`src/rtl/pwm_duty_ctrl.sv`:
```
// Button-driven duty-cycle controller: synchronises and debounces inc/dec buttons, steps a
// saturating duty value per press with hold-to-repeat, and strobes each real change.
module pwm_duty_ctrl #(
    parameter int unsigned WIDTH           = 4,
    parameter int unsigned RESET_DUTY      = 8,
    parameter int unsigned STEP            = 1,
    parameter int unsigned DEBOUNCE_CYCLES = 4,
    parameter int unsigned REPEAT_DELAY    = 16,
    parameter int unsigned REPEAT_PERIOD   = 4
) (
    input  logic             clk,
    input  logic             reset,
    input  logic             inc_in,
    input  logic             dec_in,
    output logic [WIDTH-1:0] duty_out,
    output logic             duty_update,
    output logic             at_max,
    output logic             at_min
);

    localparam int unsigned DbW    = $clog2(DEBOUNCE_CYCLES + 1);
    localparam int unsigned RepMax = (REPEAT_DELAY > REPEAT_PERIOD) ? REPEAT_DELAY
                                                                    : REPEAT_PERIOD;
    localparam int unsigned RepW   = $clog2(RepMax + 1);

    localparam logic [WIDTH:0]   DutyMax   = {1'b0, {WIDTH{1'b1}}};
    localparam logic [WIDTH:0]   StepW     = (WIDTH + 1)'(STEP);
    localparam logic [DbW-1:0]   DbLimit   = DbW'(DEBOUNCE_CYCLES);
    localparam logic [RepW-1:0]  RepDelay  = RepW'(REPEAT_DELAY);
    localparam logic [RepW-1:0]  RepPeriod = RepW'(REPEAT_PERIOD);
    localparam logic [RepW-1:0]  RepOne    = RepW'(1);

    typedef enum logic [1:0] {StIdle, StHoldInc, StHoldDec, StBlock} state_e;

    // Bit 0 is the increase button, bit 1 the decrease button.
    logic [1:0]     raw;
    logic [1:0]     sync1_q, sync2_q, deb_q, rise_q;
    logic [DbW-1:0] db_cnt_q [2];

    state_e          state_q;
    logic [RepW-1:0] rep_q;
    logic [WIDTH-1:0] duty_q;
    logic            upd_q;

    logic [WIDTH:0]   up_sum, dn_diff;
    logic [WIDTH-1:0] duty_up, duty_dn;

    assign raw = {dec_in, inc_in};

    always_ff @(posedge clk or posedge reset) begin
        if (reset) begin
            sync1_q     <= '0;
            sync2_q     <= '0;
            deb_q       <= '0;
            rise_q      <= '0;
            db_cnt_q[0] <= '0;
            db_cnt_q[1] <= '0;
        end else begin
            sync1_q <= raw;
            sync2_q <= sync1_q;
            for (int i = 0; i < 2; i++) begin
                rise_q[i] <= 1'b0;
                if (sync2_q[i] == deb_q[i]) begin
                    db_cnt_q[i] <= '0;
                end else if (db_cnt_q[i] == DbLimit) begin
                    deb_q[i]    <= sync2_q[i];
                    rise_q[i]   <= sync2_q[i];
                    db_cnt_q[i] <= '0;
                end else begin
                    db_cnt_q[i] <= db_cnt_q[i] + DbW'(1);
                end
            end
        end
    end

    // Widened by one bit so saturation is detected before the value could wrap.
    always_comb begin
        up_sum  = {1'b0, duty_q} + StepW;
        dn_diff = {1'b0, duty_q} - StepW;
        duty_up = (up_sum > DutyMax) ? DutyMax[WIDTH-1:0] : up_sum[WIDTH-1:0];
        duty_dn = ({1'b0, duty_q} < StepW) ? '0 : dn_diff[WIDTH-1:0];
    end

    always_ff @(posedge clk or posedge reset) begin
        if (reset) begin
            state_q <= StIdle;
            rep_q   <= '0;
            duty_q  <= WIDTH'(RESET_DUTY);
            upd_q   <= 1'b0;
        end else begin
            upd_q <= 1'b0;
            unique case (state_q)
                StIdle: begin
                    if (deb_q[0] && deb_q[1]) begin
                        state_q <= StBlock;
                    end else if (rise_q[0]) begin
                        duty_q  <= duty_up;
                        upd_q   <= (duty_up != duty_q);
                        rep_q   <= RepDelay;
                        state_q <= StHoldInc;
                    end else if (rise_q[1]) begin
                        duty_q  <= duty_dn;
                        upd_q   <= (duty_dn != duty_q);
                        rep_q   <= RepDelay;
                        state_q <= StHoldDec;
                    end
                end
                StHoldInc: begin
                    if (deb_q[1]) begin
                        rep_q   <= '0;
                        state_q <= StBlock;
                    end else if (!deb_q[0]) begin
                        state_q <= StIdle;
                    end else if (rep_q == RepOne) begin
                        duty_q <= duty_up;
                        upd_q  <= (duty_up != duty_q);
                        rep_q  <= RepPeriod;
                    end else begin
                        rep_q <= rep_q - RepOne;
                    end
                end
                StHoldDec: begin
                    if (deb_q[0]) begin
                        rep_q   <= '0;
                        state_q <= StBlock;
                    end else if (!deb_q[1]) begin
                        state_q <= StIdle;
                    end else if (rep_q == RepOne) begin
                        duty_q <= duty_dn;
                        upd_q  <= (duty_dn != duty_q);
                        rep_q  <= RepPeriod;
                    end else begin
                        rep_q <= rep_q - RepOne;
                    end
                end
                StBlock: begin
                    // Leaving only with both released forces a fresh press before any step.
                    if (!deb_q[0] && !deb_q[1]) begin
                        state_q <= StIdle;
                    end
                end
                default: state_q <= StIdle;
            endcase
        end
    end

    assign duty_out    = duty_q;
    assign duty_update = upd_q;
    assign at_max      = (duty_q == {WIDTH{1'b1}});
    assign at_min      = (duty_q == '0);

endmodule
```
`config.mk`:
```
export PLATFORM = ihp-sg13g2
export DESIGN_NAME = pwm_duty_ctrl
export DESIGN_NICKNAME = d
export VERILOG_FILES = /design/src/rtl/pwm_duty_ctrl.sv
export SDC_FILE = /design/constraint.sdc
export NUM_CORES = 1
export LEC_CHECK = 0
export ABC_AREA = 1
export BUFFER_PORTS_ARGS = -buffer_cell sg13g2_buf_2
export CORE_MARGIN = 20
export CORE_UTILIZATION = 63
export CTS_CLUSTER_DIAMETER = 30
export DETAILED_ROUTE_END_ITERATION = 10
export HOLD_SLACK_MARGIN = 0.15
export PLACE_DENSITY = 0.95
export SETUP_SLACK_MARGIN = 0.3
export SLEW_MARGIN = 20
export SYNTH_ARGS = -nofsm -noshare
export SYNTH_HDL_FRONTEND = slang
export SYNTH_SLANG_ARGS = --single-unit
```
`constraint.sdc`:
```
create_clock -name clk -period 2.55 [get_ports clk]
set_input_delay 0.51 -clock clk [delete_from_list [all_inputs] [get_ports clk]]
set_output_delay 0.51 -clock clk [all_outputs]
set_load 0.1 [all_outputs]
```
`ihp-sg13g2_excerpts/config.mk`:
```
# From ihp-sg13g2/config.mk (excerpt)
# The design's config.mk overrides what is set with ?=.
export DONT_USE_CELLS += \
sg13g2_lgcp_1 \
sg13g2_sighold \
sg13g2_slgcp_1 \
sg13g2_dfrbp_2
export MIN_ROUTING_LAYER    ?= Metal2
export MAX_ROUTING_LAYER    ?= Metal5
```
`ihp-sg13g2_excerpts/tech.lef`:
```
# From ihp-sg13g2/lef/sg13g2_tech.lef (excerpt)
LAYER Metal2
  TYPE ROUTING ;
  DIRECTION VERTICAL ;
  PITCH 0.48 ;
  WIDTH 0.20 ;
END Metal2
LAYER Metal3
  TYPE ROUTING ;
  DIRECTION HORIZONTAL ;
  PITCH 0.42 ;
  WIDTH 0.20 ;
END Metal3
LAYER Metal4
  TYPE ROUTING ;
  DIRECTION VERTICAL ;
  PITCH 0.48 ;
  WIDTH 0.20 ;
END Metal4
LAYER Metal5
  TYPE ROUTING ;
  DIRECTION HORIZONTAL ;
  PITCH 0.42 ;
  WIDTH 0.20 ;
END Metal5
# From ihp-sg13g2/lef/sg13g2_stdcell.lef (excerpt)
SITE CoreSite
  CLASS CORE ;
  SIZE 0.48 BY 3.78 ;
END CoreSite
```
`ihp-sg13g2_excerpts/setRC.tcl`:
```
# From ihp-sg13g2/setRC.tcl (excerpt)
# Resistance in kohm and capacitance in pF, per um of wire. Final timing uses extracted values instead.
set_layer_rc -layer Metal2 -resistance 2.53519E-03 -capacitance 1.69121E-04
set_layer_rc -layer Metal3 -resistance 1.54329E-03 -capacitance 1.82832E-04
set_layer_rc -layer Metal4 -resistance 6.31424E-04 -capacitance 1.66454E-04
set_layer_rc -layer Metal5 -resistance 6.84051E-04 -capacitance 8.57431E-05
set_wire_rc -signal -resistance 2.07259E-03 -capacitance 1.73072E-04
set_wire_rc -clock -resistance 2.48603E-03 -capacitance 1.44812E-04
```
`ihp-sg13g2_excerpts/cells.lib`:
```
/* An excerpt, not the whole library; the values are those that the flow read. It holds, for a
   selection of cell families, the type with the most total area after synthesis (run 1). Some cells
   of the worst setup path after synthesis (run 1) are included. Delay tables are given for some
   arcs of that path, cut to the rows and columns near its slews and loads. The other tables are
   samples, cut to their first index points. Other cells, attributes and tables are omitted. */
/* ihp-sg13g2/lib/sg13g2_stdcell_typ_1p20V_25C.lib */
library (sg13g2_stdcell_typ_1p20V_25C) {
  delay_model : table_lookup;
  capacitive_load_unit (1,pf);
  leakage_power_unit : "1pW";
  time_unit : "1ns";
  voltage_unit : "1V";
  nom_temperature : 25;
  nom_voltage : 1.2;
  operating_conditions (sg13g2_stdcell_typ_1p20V_25C) {
    process : 1;
    temperature : 25;
    voltage : 1.2;
  }
  lu_table_template (TIMING_DELAY_7x7ds1) {
    variable_1 : input_net_transition;
    variable_2 : total_output_net_capacitance;
  }
  power_lut_template (passive_POWER_7x1ds1) {
    variable_1 : input_transition_time;
  }
  cell (sg13g2_dfrbpq_1) {
    area : 48.9888;
    cell_leakage_power : 510.516;
    pin (Q) {
      direction : "output";
      function : "IQ";
      timing () {
        related_pin : "CLK";
        timing_sense : non_unate;
        timing_type : rising_edge;
        cell_rise (TIMING_DELAY_7x7ds1) {
          index_1 ("0.0186, 0.0966");
          index_2 ("0.0648, 0.108");
          values ( \
            "0.336742, 0.456284", \
            "0.374646, 0.494267" \
          );
        }
      }
    }
    pin (CLK) {
      direction : "input";
      capacitance : 0.00276968;
      rise_capacitance : 0.00296935;
      fall_capacitance : 0.00253673;
      internal_power () {
        rise_power (passive_POWER_7x1ds1) {
          index_1 ("0.0186, 0.0966");
          values ( \
            "0.0110468, 0.0106605" \
          );
        }
      }
    }
    pin (D) {
      direction : "input";
      capacitance : 0.00141962;
      rise_capacitance : 0.00140953;
      fall_capacitance : 0.00142972;
    }
    pin (RESET_B) {
      direction : "input";
      capacitance : 0.00508666;
      rise_capacitance : 0.00509659;
      fall_capacitance : 0.00507838;
    }
    ff (IQ,IQN) {
      clear : "RESET_B'";
      clocked_on : "CLK";
      next_state : "D";
    }
  }
  cell (sg13g2_inv_1) {
    area : 5.4432;
    cell_leakage_power : 63.0032;
    pin (Y) {
      direction : "output";
      function : "!(A)";
      timing () {
        related_pin : "A";
        timing_sense : negative_unate;
        timing_type : combinational;
        cell_rise (TIMING_DELAY_7x7ds1) {
          index_1 ("0.0966, 0.174");
          index_2 ("0.0648, 0.108");
          values ( \
            "0.243951, 0.363448", \
            "0.285953, 0.405855" \
          );
        }
        cell_fall (TIMING_DELAY_7x7ds1) {
          index_1 ("0.3294, 0.6408, 1.263");
          index_2 ("0.001, 0.0234, 0.039");
          values ( \
            "0.0639681, 0.20284, 0.259958", \
            "0.0825663, 0.278092, 0.355484", \
            "0.10692, 0.382434, 0.493138" \
          );
        }
      }
    }
    pin (A) {
      direction : "input";
      capacitance : 0.00286745;
      rise_capacitance : 0.0029192;
      fall_capacitance : 0.00281571;
    }
  }
  cell (sg13g2_nand2_1) {
    area : 7.2576;
    cell_leakage_power : 81.2456;
    pin (Y) {
      direction : "output";
      function : "!(A*B)";
      timing () {
        related_pin : "A";
        timing_sense : negative_unate;
        timing_type : combinational;
        cell_fall (TIMING_DELAY_7x7ds1) {
          index_1 ("0.0186, 0.0966");
          index_2 ("0.001, 0.0234");
          values ( \
            "0.0301493, 0.124142", \
            "0.0529312, 0.165599" \
          );
        }
      }
    }
    pin (A) {
      direction : "input";
      capacitance : 0.00288593;
      rise_capacitance : 0.00292764;
      fall_capacitance : 0.00284422;
    }
    pin (B) {
      direction : "input";
      capacitance : 0.00297812;
      rise_capacitance : 0.00309603;
      fall_capacitance : 0.0028602;
    }
  }
  cell (sg13g2_nor2_1) {
    area : 7.2576;
    cell_leakage_power : 82.9235;
    pin (Y) {
      direction : "output";
      function : "!(A+B)";
      timing () {
        related_pin : "A";
        timing_sense : negative_unate;
        timing_type : combinational;
        cell_rise (TIMING_DELAY_7x7ds1) {
          index_1 ("0.0186, 0.0966, 0.174, 0.3294");
          index_2 ("0.001, 0.0234, 0.039");
          values ( \
            "0.0419479, 0.172917, 0.262696", \
            "0.0656106, 0.20404, 0.294121", \
            "0.078468, 0.231196, 0.322426", \
            "0.0942048, 0.278964, 0.376611" \
          );
        }
      }
    }
    pin (A) {
      direction : "input";
      capacitance : 0.00304068;
      rise_capacitance : 0.00301218;
      fall_capacitance : 0.00306918;
    }
    pin (B) {
      direction : "input";
      capacitance : 0.00291906;
      rise_capacitance : 0.00299277;
      fall_capacitance : 0.00284534;
    }
  }
}
```
# Word level (Yosys, flattened, before mapping)
# Cells that the tools add are included.
# word_totals
word_cells	105
ram_bits	0
latch_bits	0
in_bits	4
romBits	0
n_memories	0
reg_bits	26
# op_classes
n_reduce_logical	12
n_addsub	5
multipliers	0
shifts	0
order_cmp	2
n_eq_ne	25
bitwise	2
muxes	48
div_mod_pow	0
# ops
cell	count
two-way mux 4 bit	11
two-way mux 5 bit	8
two-way mux 2 bit	8
inequality test 2 bit (second input constant)	8
inequality test 3 bit (second input constant)	5
one-hot mux 5 bit (3 select lines)	1
two-way mux 1 bit	13
two-way mux 3 bit	4
one-hot mux 4 bit (3 select lines)	1
AND reduction 9 bit	1
inequality test 4 bit	2
one-hot mux 2 bit (4 select lines)	1
adder 3 x 1 -> 3 bit (second input constant)	2
== test 3 bit (second input constant)	2
adder 4 x 1 -> 5 bit (second input constant)	1
== test 5 x 1 -> 1 bit (second input constant)	1
> comparator 5 x 4 -> 1 bit (second input constant)	1
AND reduction 5 bit	1
subtractor 5 x 1 -> 5 bit (second input constant)	1
== test 2 bit (second input constant)	2
== test 4 bit (second input constant)	1
zero test 4 bit	1
less-than comparator 4 x 1 -> 1 bit (second input constant)	1
inequality test 4 bit (second input constant)	1
other kinds (11)	16

# Depth between registers and ports, before layout
# Gate-level depths: netlist (run 1).
# depth
depth_word	8
mapped_depth	10
mapped_depth_nobuf	9

# Worst setup path after synthesis (run 1)
# No wires, ideal clock.
# synth_timing
kind	register to output
startpoint	register duty_q[2] (netlist: duty_out[2])
endpoint	output at_max
t_arrival_ns	1.226
path_buffers	0
slack_ns	0.814
required_time_ns	2.040
path_stages_with_launch	5
cell_sequence	dfrbpq_1 inv_1 nor2_1 nand2_1 inv_1
# synth_via
elab_chain_cells	1
# synth_lines
item	line	rtl
start, declared	42	logic [WIDTH-1:0] duty_q;
start signal, assigned	88	duty_q <= WIDTH'(RESET_DUTY);
start signal, assigned	97	duty_q <= duty_up;
start signal, assigned	102	duty_q <= duty_dn;
== test 4 bit	149	assign at_max = (duty_q == {WIDTH{1'b1}});
end, declared	17	output logic at_max,
# Every way passes these cells.

# Worst setup path after layout (run 1)
# layout_timing
startpoint	register duty_q[0] (netlist: duty_out[0])
endpoint	output at_min
# layout_via
elab_chain_cells	1
# layout_lines
item	line	rtl
zero test 4 bit	150	assign at_min = (duty_q == '0);
end, declared	18	output logic at_min
# Every way passes these cells.

# Cells and area after synthesis (run 1), for the excerpt's cell types
# synth_cells_by_type
cell	count	total_area_um2
dfrbpq_1	26	1273.7
nand2_1	54	391.9
nor2_1	22	159.7
inv_1	21	114.3
other types (15)	61	682.2
total	184	2621.8

# Worst setup path after synthesis (run 1), arc by arc
# No wires, ideal clock.
# synth_path_start
kind	register to output
launch_clock_arrival_ns	0.0000
# synth_arcs
cell	arc	edges	input_slew_ns	fanout	load_cap_pF	cell_delay_ns
dfrbpq_1	CLK->Q	rise->rise	0.0000	3	0.1060	0.4417
inv_1	A->Y	rise->fall	0.4343	6	0.0207	0.2092
nor2_1	A->Y	fall->rise	0.1535	2	0.0059	0.1073
nand2_1	A->Y	rise->fall	0.0882	4	0.0115	0.1022
inv_1	A->Y	fall->rise	0.1262	2	0.1030	0.3658
# synth_path_end
t_arrival_ns	1.2262
required_time_ns	2.0400
slack_ns	0.8138

==> flow_summary.toml, run 1 <==
[detailed_routing]
wl_metal4_um = 191
vias = 1236
drt-vias-per-instance = 6.12
drtIter0Drc = 91
metal2Wirelength_um = 2410
dr_wl_metal3_um = 1620
firstDrtPassIters = 4
drc_errors = 0
wl_um = 4220
wl_per_cell_um = 20.9
antenna_left = 0

[sta]
drv_fanout = 0
slew_headroom = 0.893
fin_crit_ns = 1.67
drv_slew = 0
rsz0062_at_grt = "no"
finalHoldViolCount = 0
final.period_utilization = 0.655
finalSetupTns_ns = 0
finalClockSkew_ns = 0.0183
tightestPinTransition_ns = 0.268
fmax_mhz = 599
setup_violations = 0

[layout]
area_delta_synth_final_pct = 3.18
diodes = 0
drive_gt1_frac = 0.0891
fin_util = 0.695
nNetsFinal = 206
finalNonFillerCells = 202
fillers = 178

[min_path]
min_from = "sync1_q[0]"
hp-class = "register to register"
min_path_cells = 0
holdPathEnd = "sync2_q[0]"

[outcome]
outcome = "completed"

[synth]
synth_comb_area_leader = "simple AND/OR/NAND/NOR gates"
syn_area_per_cell_um2 = 14.2
ys_types = 19
synth_area_leaders = "dfrbpq_1 (49%), nand2_1 (15%), nor2_1 (6.1%), nand3_1 (4.5%), inv_1 (4.4%)"
syn-instance-count = 184
muxShareOfSynthArea = 0
synth_fp_nets = 188
synth_compound_area_frac = 0.0678
syn_area_um2 = 2620
synth_top_area_cell = "dfrbpq_1"
yosys.area_share.simple = 0.318
synth_top_area_frac = 0.486
ys_seq_elements = 26
ys_seq_area_frac = 0.486
synth_xor_xnor_area_share = 0.0498
yosys_warnings = 1

[floorplan]
core-area_um2 = 3890
die_w_um = 105
dieArea_um2 = 10900
die_h_um = 105
tap_cells = 0
pin_count = 11
fp-row-count = 16
start_util = 0.674

[clock_tree]
ctsLongestPathBuffers = 2
clk_pin_slew_ns = 0.06
cts_setup_buffers = 0
clock_latency_ns = 0.21
clock_tree.root_cell = "buf_2"
cts_tree = "built"
ctsResizeCount = 0
cts_max_level = 2
clock_sinks = 26
cts_buffers = 5
hold_buffers = 0

[power]
pwr-share-seq = 0.486
internal_power_mw = 1.00
p_leak_nw = 88.2
powerDensity_nw_per_um2 = 620
peakVddDrop_mv = 12.0
power_frac_comb = 0.438
power_mw = 1.68
swShare = 0.402
power_switching_mw = 0.675
power_frac_clock = 0.076

[critical_path]
crit_arrival_ns = 1.16
critPathLaunchType = "register"
crit_chain = "nor2_1 -> nand3_1 -> inv_1 -> buf_2"
worstRegToRegCells = 7
path_class = "register to primary output"
cp-end-kind = "primary output"
timing.critical_path.fanout_max = 6
crit_path_max_incr_delay_ns = 0.27
crit-reg2reg-launch = "state_q[0]"
r2r_slack_ns = 1.25
worstPathRequired_ns = 2.04
critPathSlowestCell = "nand3_1"
r2r_end = "duty_out[2]"

[placement]
port_buffers = 10
dp_cells = 195
place.gp.congestion = 0.491
place_hpwl_um = 3360

[flow_run]
maxCapViolations = 0

[global_route]
grt_usage = 0.0596
grt_start_max_net_pins = 9
grt_antenna_before_repair = 0
grt_pass1_wl_um = 6970
grt_pass1_vias = 1143
overflow = 0
[synthesized netlist by cell type (all sizes together)]
library cell / instances
nand2: 56
dfrbpq: 26
nor2: 23
inv: 21
nand3: 13
a21oi: 10
o21ai: 7
nor3: 6
xnor2: 6
nand2b: 4
buf: 3
nor2b: 3
xor2: 3
a21o: 1
a22oi: 1
nand3b: 1
[layout make-up]
cell class / instances / area, um^2 / area share
Clock buffer: 5 / 45.4 / 0.0168
Inverter: 21 / 114 / 0.0423
Clock inverter: 2 / 10.9 / 0.00402
Sequential cell: 26 / 1270 / 0.471
Timing Repair Buffer: 14 / 120 / 0.0443
Multi-Input combinational cell: 134 / 1140 / 0.422
[registers in the layout, summed over array words and instances (netlist names)]
name         count
sync2_q          2
deb_q            2
state_q          2
rep_q            5
duty_out         4
db_cnt_q         6
sync1_q          2
rise_q           2
duty_update      1
[kinds of logic after synthesis]
kind of cell / Yosys count
AND/OR/NAND/NOR: 106
flip-flops: 26
buffers and inverters: 24
AO/OA/AOI/OAI: 19
XOR/XNOR: 9
[critical path: cells and delay by family, from the launching register on]
kind          cells  cell delay, ns
flops             1            0.22
simple gates      2            0.45
buf+inv           2            0.29
[per-stage QoR]
stage | area (um^2) | setup WS [ns] | hold WS [ns]
2_1_floorplan | 2620 | 0.814 | 0.184
3_3_place_gp | 2650 | 1.20 | 0.184
3_5_place_dp | 2650 | 1.12 | 0.186
4_1_cts | 2710 | 0.879 | 0.209
5_1_grt | 2710 | 0.754 | 0.215
6_report | 2710 | 0.879 | 0.206
[power by group through the flow]
stage	registers, mW	logic, mW	clock network (mW)
after floorplan	0.872	0.557	0
after global placement	0.817	0.685	0
after detailed placement	0.826	0.727	0
after CTS	0.814	0.732	0.129
after global routing	0.827	0.817	0.145
final	0.816	0.735	0.127
[worst max path at each step]
stage | slack (ns) | to | start | cells after the start
finish | 0.88 | at_min | duty_out[0] | 4
global route | 0.75 | at_min | duty_out[0] | 4
CTS | 0.88 | at_min | duty_out[0] | 4
detailed placement | 1.12 | at_min | duty_out[0] | 4
global placement | 1.20 | at_min | duty_out[0] | 4
floorplan | 0.81 | at_max | duty_out[2] | 4
[routing by layer]
metal,vias to the layer above,track usage,part of all wire
Metal5,-,0,0
Metal4,0,0,0.045
Metal3,38,0.0780,0.38
Metal2,561,0.174,0.57
Metal1,637,-,-
[layout by cell type (no fill, tap or decap)]
cell / instances
nand2_1: 54
dfrbpq_1: 26
inv_1: 23
nor2_1: 22
buf_2: 15
nand3_1: 13
a21oi_1: 10
o21ai_1: 7
xnor2_1: 6
nor3_1: 6
nand2b_1: 4
buf_1: 4
xor2_1: 3
nor2b_1: 3
nand2_2: 2
nor2_2: 1
a22oi_1: 1
a21o_1: 1
nand3b_1: 1
(Power assumes the default switching activity.)
==> run 2, diff against run 1 <==
--- a/config.mk
+++ b/config.mk
@@ -8,11 +8,11 @@
 export ABC_AREA = 1
 export BUFFER_PORTS_ARGS = -buffer_cell sg13g2_buf_2
 export CORE_MARGIN = 20
-export CORE_UTILIZATION = 63
+export CORE_UTILIZATION = 59
 export CTS_CLUSTER_DIAMETER = 30
 export DETAILED_ROUTE_END_ITERATION = 10
 export HOLD_SLACK_MARGIN = 0.15
-export PLACE_DENSITY = 0.95
+export PLACE_DENSITY = 0.93
 export SETUP_SLACK_MARGIN = 0.3
 export SLEW_MARGIN = 20
 export SYNTH_ARGS = -nofsm -noshare
==> constraint.sdc (replaced) <==
create_clock -name clk -period 1.6 [get_ports clk]
set_input_delay 0.32 -clock clk [delete_from_list [all_inputs] [get_ports clk]]
set_output_delay 0.32 -clock clk [all_outputs]
set_load 0.1 [all_outputs]
==> run 2 against run 1 <==
- hold slack worse by 0.020 ns
- largest cell class unchanged
- critical endpoint is now at_max
- sequential cell count stayed put
- global-route usage is 0.37 points lower
- design area is 2.1% higher
- sequential power is 62% higher
==> flow_summary.toml, run 2 (synthesized netlist as in run 1, its figures left out) <==
[outcome]
outcome = "completed"

[critical_path]
r2r_slack_ns = 0.41
path_class = "register to primary output"
r2r_end = "duty_out[2]"
worstRegToRegCells = 8
crit_arrival_ns = 0.92
crit-reg2reg-launch = "state_q[0]"
worstPathRequired_ns = 1.28
cp-end-kind = "primary output"
critPathLaunchType = "register"
timing.critical_path.fanout_max = 5

[sta]
fmax_mhz = 805
setup_violations = 0
slew_headroom = 0.906
fin_crit_ns = 1.24
whs_ns = 0.186
finalClockSkew_ns = 0.00918
drv_slew = 0
finalHoldViolCount = 0
drv_fanout = 0
finalSetupTns_ns = 0
tightestPinTransition_ns = 0.237
rsz0062_at_grt = "yes"
final.period_utilization = 0.776

[floorplan]
start_util = 0.654
die_h_um = 107
fp-row-count = 16
pin_count = 11
die_w_um = 107
core-area_um2 = 4010
dieArea_um2 = 11400
tap_cells = 0

[detailed_routing]
drc_errors = 0
drt-vias-per-instance = 6.04
firstDrtPassIters = 4
wl_metal4_um = 203
metal2Wirelength_um = 2430
antenna_left = 0
wl_per_cell_um = 20.6
vias = 1238
dr_wl_metal3_um = 1590
drtIter0Drc = 73
wl_um = 4220

[layout]
final_cell_mix = "nand2_1 (52), dfrbpq_1 (23), inv_1 (21)"
layout_commonest_cell = "nand2_1"
final_area_um2 = 2760
nNetsFinal = 208
area_delta_synth_final_pct = 5.33
drive_gt1_frac = 0.132
largest_register = "db_cnt_q"
fin_util = 0.689
largest_reg_flops = 6
diodes = 0

[power]
power_frac_comb = 0.432
p_leak_nw = 91.2
peakVddDrop_mv = 16.2
power_switching_mw = 1.07
pwr-share-seq = 0.490
powerDensity_nw_per_um2 = 976
power_frac_clock = 0.078
internal_power_mw = 1.63
swShare = 0.396

[global_route]
grt_usage = 0.0560
grt_pass1_vias = 1157
grt_start_max_net_pins = 9
grt_pass1_wl_um = 6930
grt_antenna_before_repair = 0
overflow = 0

[clock_tree]
clock_tree.root_cell = "buf_2"
clock_latency_ns = 0.21
cts_buffers = 5
cts_max_level = 2
ctsLongestPathBuffers = 2
cts_tree = "built"
clock_sinks = 26
clk_pin_slew_ns = 0.08
hold_buffers = 0

[min_path]
holdPathEnd = "sync1_q[1]"
min_from = "dec_in"
min_path_cells = 1
hp-class = "input pin to register"

[placement]
post_dp_cell_area_um2 = 2660
port_buffers = 10
place_hpwl_um = 3220
place.gp.congestion = 0.498

[flow_run]
maxCapViolations = 0
[run 2: worst max-delay path by stage]
stage | startpoint | slack, ns | to | cells past startpoint
final | duty_out[0] | 0.36 | at_max | 5
after global routing | duty_out[0] | 0.27 | at_max | 5
after CTS | duty_out[0] | 0.33 | at_max | 5
after detailed placement | duty_out[0] | 0.40 | at_min | 4
after global placement | duty_out[0] | 0.47 | at_min | 4
after floorplan | duty_out[3] | 0.31 | duty_out[0] | 7
[run 2: what timing repair did]
item	4_1_cts	5_1_grt
resized for setup	4	2
hold endpoints to repair	0	0
setup buffers	1	1
setup endpoints to repair	2	2
pin swaps	1	1
[run 2: power groups by stage]
stage          combinational [mW]  sequential (mW)  clock (mW)
3_5_place_dp                 1.13             1.33           0
3_3_place_gp                 1.08             1.32           0
4_1_cts                      1.15             1.31       0.215
2_1_floorplan               0.889             1.40           0
6_report                     1.16             1.32       0.211
5_1_grt                      1.28             1.34       0.243
[run 2: per-layer routing]
layer	track usage	share of wire	up-vias
Metal2	0.161	0.58	561
Metal1	-	-	640
Metal4	0.00131	0.048	0
Metal5	0	0	-
Metal3	0.0734	0.38	37
[run 2: layout make-up]
type | count | area, um^2
inverter | 21 | 118
multi-input combinational | 134 | 1160
timing repair buffer | 16 | 145
fill | 202 | 1240
clock inverter | 2 | 10.9
sequential | 26 | 1280
clock buffer | 6 | 52.6
[run 2: worst max-delay path: stages, from the launching register on]
cell and delay (ns):
dfrbpq_2 0.24, nand2_2 0.09, nor2_2 0.09, nand2_2 0.09
inv_2 0.05, buf_4 0.16
[run 2: through the flow]
stage / instances / worst slack (ns) / total power [mW]
6_report: 205 / 0.358 / 2.70
5_1_grt: 205 / 0.274 / 2.86
4_1_cts: 204 / 0.325 / 2.68
3_5_place_dp: 195 / 0.403 / 2.46
3_3_place_gp: 195 / 0.467 / 2.40
2_1_floorplan: 184 / 0.314 / 2.29
==> run 3, diff against run 2 <==
--- a/config.mk
+++ b/config.mk
@@ -5,7 +5,7 @@
 export SDC_FILE = /design/constraint.sdc
 export NUM_CORES = 1
 export LEC_CHECK = 0
-export ABC_AREA = 1
+export ABC_AREA = 0
 export BUFFER_PORTS_ARGS = -buffer_cell sg13g2_buf_2
 export CORE_MARGIN = 20
 export CORE_UTILIZATION = 59
==> constraint.sdc (replaced) <==
create_clock -name clk -period 1.2 [get_ports clk]
set_input_delay 0.24 -clock clk [delete_from_list [all_inputs] [get_ports clk]]
set_output_delay 0.24 -clock clk [all_outputs]
set_load 0.1 [all_outputs]
==> run 3 against run 2 <==
- the run now ends with negative setup slack unresolved
- die area shrank 1.6%
- clock power increased by 44%
- critical path depth increased by 1
- final cell count up 3.9%
- via count increased by 29%
- total power up 44%
- synthesized cell count shrank 16%
- first-iteration DRC count rose to 3.6 times the previous value
- global-route usage up 1.3 points
- core utilization is 15 points higher
- combinational power grew 59%
- worst setup slack got worse by 0.40 ns
- critical path type is now register to register
- critical endpoint is now duty_out[3]
- largest cell class unchanged
==> flow_summary.toml, run 3 <==
[outcome]
outcome = "finished with violations"
violations = "negative setup slack"

[clock_tree]
cts_max_level = 2
clk_pin_slew_ns = 0.10
cts_buffers = 5
ctsLongestPathBuffers = 2
clock_tree.root_cell = "buf_2"
clock_sinks = 26
cts_tree = "built"
clock_latency_ns = 0.23

[power]
p_leak_nw = 73.2
peakVddDrop_mv = 11.9
powerDensity_nw_per_um2 = 1170
power_mw = 3.88

[detailed_routing]
drt-vias-per-instance = 7.50
vias = 1597
drtIter0Drc = 260
antenna_left = 0
firstDrtPassIters = 4
drc_errors = 0
wl_per_cell_um = 34.3
wl_um = 7310

[floorplan]
pin_count = 11
fp-row-count = 16
tap_cells = 0
die_w_um = 106
core-area_um2 = 3950
dieArea_um2 = 11200
die_h_um = 106
start_util = 0.647

[layout]
area_delta_synth_final_pct = 30.0
largest_reg_flops = 6
diodes = 0
layout_commonest_cell = "buf_1"
final_cell_mix = "buf_1 (29), buf_2 (17), o21ai_1 (15)"
largest_register = "db_cnt_q"
drive_gt1_frac = 0.291
final_area_um2 = 3320
nNetsFinal = 217

[synth]
synth_compound_area_frac = 0.145
ys_seq_elements = 26
syn-instance-count = 155
synth_fp_nets = 159
yosys_warnings = 1
yosysMostFrequentCell = "dfrbpq_1"
synth_ff_type = "dfrbpq_1"
synth_area_leaders = "dfrbpq_1 (50%), o21ai_1 (5.3%), nor2b_1 (3.9%), nand2_1 (3.7%), nor2_1 (3.7%)"
syn_area_per_cell_um2 = 16.5
ys_seq_area_frac = 0.499
ys_types = 30
syn_area_um2 = 2550
yosys.area_share.simple = 0.236
synth_comb_area_leader = "simple AND/OR/NAND/NOR gates"
synth_top_area_cell = "dfrbpq_1"
synth_xor_xnor_area_share = 0.0455
synth_top_area_frac = 0.499
synth_commonest_cells = "dfrbpq_1 (26), o21ai_1 (15), inv_1 (13), nand2_1 (13), nor2_1 (13)"
muxShareOfSynthArea = 0.0142

[critical_path]
path_class = "register to register"
worstPathRequired_ns = 1.29
r2r_slack_ns = -0.04
timing.critical_path.fanout_max = 6
cp-end-kind = "register"
critPathLaunchType = "register"
crit_arrival_ns = 1.33
critPathLaunch = "rep_q[4]"
worstRegToRegCells = 6
crit-reg2reg-launch = "rep_q[4]"
r2r_end = "duty_out[3]"

[sta]
rsz0062_at_grt = "yes"
fin_crit_ns = 1.24
tightestPinTransition_ns = 0.255
setup_violations = 2
drv_fanout = 0
drv_slew = 0
finalHoldViolCount = 0
finalClockSkew_ns = 0.0200
final.period_utilization = 1.03
whs_ns = 0.214
slew_headroom = 0.898
fmax_mhz = 805
fin_ws_ns = -0.0420

[global_route]
grt_pass1_wl_um = 8240
grt_pass1_vias = 1267
grt_start_max_net_pins = 9
grt_usage = 0.0692
overflow = 0
grt_antenna_before_repair = 0

[min_path]
min_path_cells = 0
min_from = "sync1_q[0]"
hp-class = "register to register"
holdPathEnd = "sync2_q[0]"

[placement]
post_dp_cell_area_um2 = 2720
place.gp.congestion = 0.476
place_hpwl_um = 3100
port_buffers = 10

[flow_run]
maxCapViolations = 0
run 3: cell count changes after synthesis, sizes merged, moves of 3 or more:
cell / previous run / this run
a21o: 1 / 5
inv: 21 / 13
nand2: 56 / 13
nor2: 23 / 14
a221oi: 0 / 3
nor2b: 3 / 11
nand4: 0 / 3
nand3: 13 / 5
a22oi: 1 / 5
o21ai: 7 / 15
run 3: cell families (layout without fill, tap and decap cells):
logic type                Yosys count  count (layout)
DFF                                26              26
buffers and inverters              17              75
AOI/OAI and AO/OA                  36              36
and+or+nand+nor                    66              66
xor gates and xnor gates            8               8
muxes                               2               2
run 3: worst max-delay path by stage:
stage	end	slack, ns	cells after the start
after floorplan	at_max	0.01	4
after global placement	duty_out[3]	0.11	6
after detailed placement	duty_out[3]	0.06	6
after CTS	at_max	0.11	4
after global routing	duty_out[2]	-0.09	6
final	duty_out[3]	-0.04	6
run 3: power by group:
group	internal, mW	total [mW]	switching, mW
combinational	0.820	1.84	1.02
sequential	1.51	1.74	0.235
clock	0.0899	0.304	0.214
total	2.42	3.88	1.46
run 3: cell type report:
class	instances	area, um^2
clock buffers	5	45.4
flip-flops and latches	26	1300
repair buffers	55	695
multi-input cells	112	1180
clock inverters	2	10.9
fillers	114	626
inverters	13	92.5
run 3: repair_timing:
item                                    4_1_cts  5_1_grt
hold buffers                                  2        0
endpoints found under the setup margin       16       19
hold endpoints to repair                      2        0
setup buffers                                19       12
resized for setup                            31       23
cloned                                        0        0
pin swaps                                    13       11
run 3: critical path, cell delays in order, from the launching register on:
cell and delay (ns):
dfrbpq_2 0.22, nor4_2 0.20, nand3_1 0.15, a221oi_1 0.18, buf_2 0.16, a21oi_2 0.08, a221oi_1 0.13
run 3: stage by stage:
| step | setup TNS (ns) | setup WS [ns] | instances | utilization |
|---|---|---|---|---|
| 2_1_floorplan | 0 | 0.0141 | 155 | - |
| 3_3_place_gp | 0 | 0.109 | 173 | 0.688 |
| 3_5_place_dp | 0 | 0.0643 | 173 | 0.688 |
| 4_1_cts | 0 | 0.113 | 201 | 0.781 |
| 5_1_grt | -0.257 | -0.0926 | 213 | 0.841 |
| 6_report | -0.0566 | -0.0420 | 213 | 0.841 |
run 3: metal layers:
metal   global-route usage  vias to the layer above  wire length (um)
Metal1                   -                      664                 -
Metal4             0.00576                       12              1460
Metal3              0.0899                      191              2810
Metal5                   0                        -                58
Metal2               0.196                      730              2980
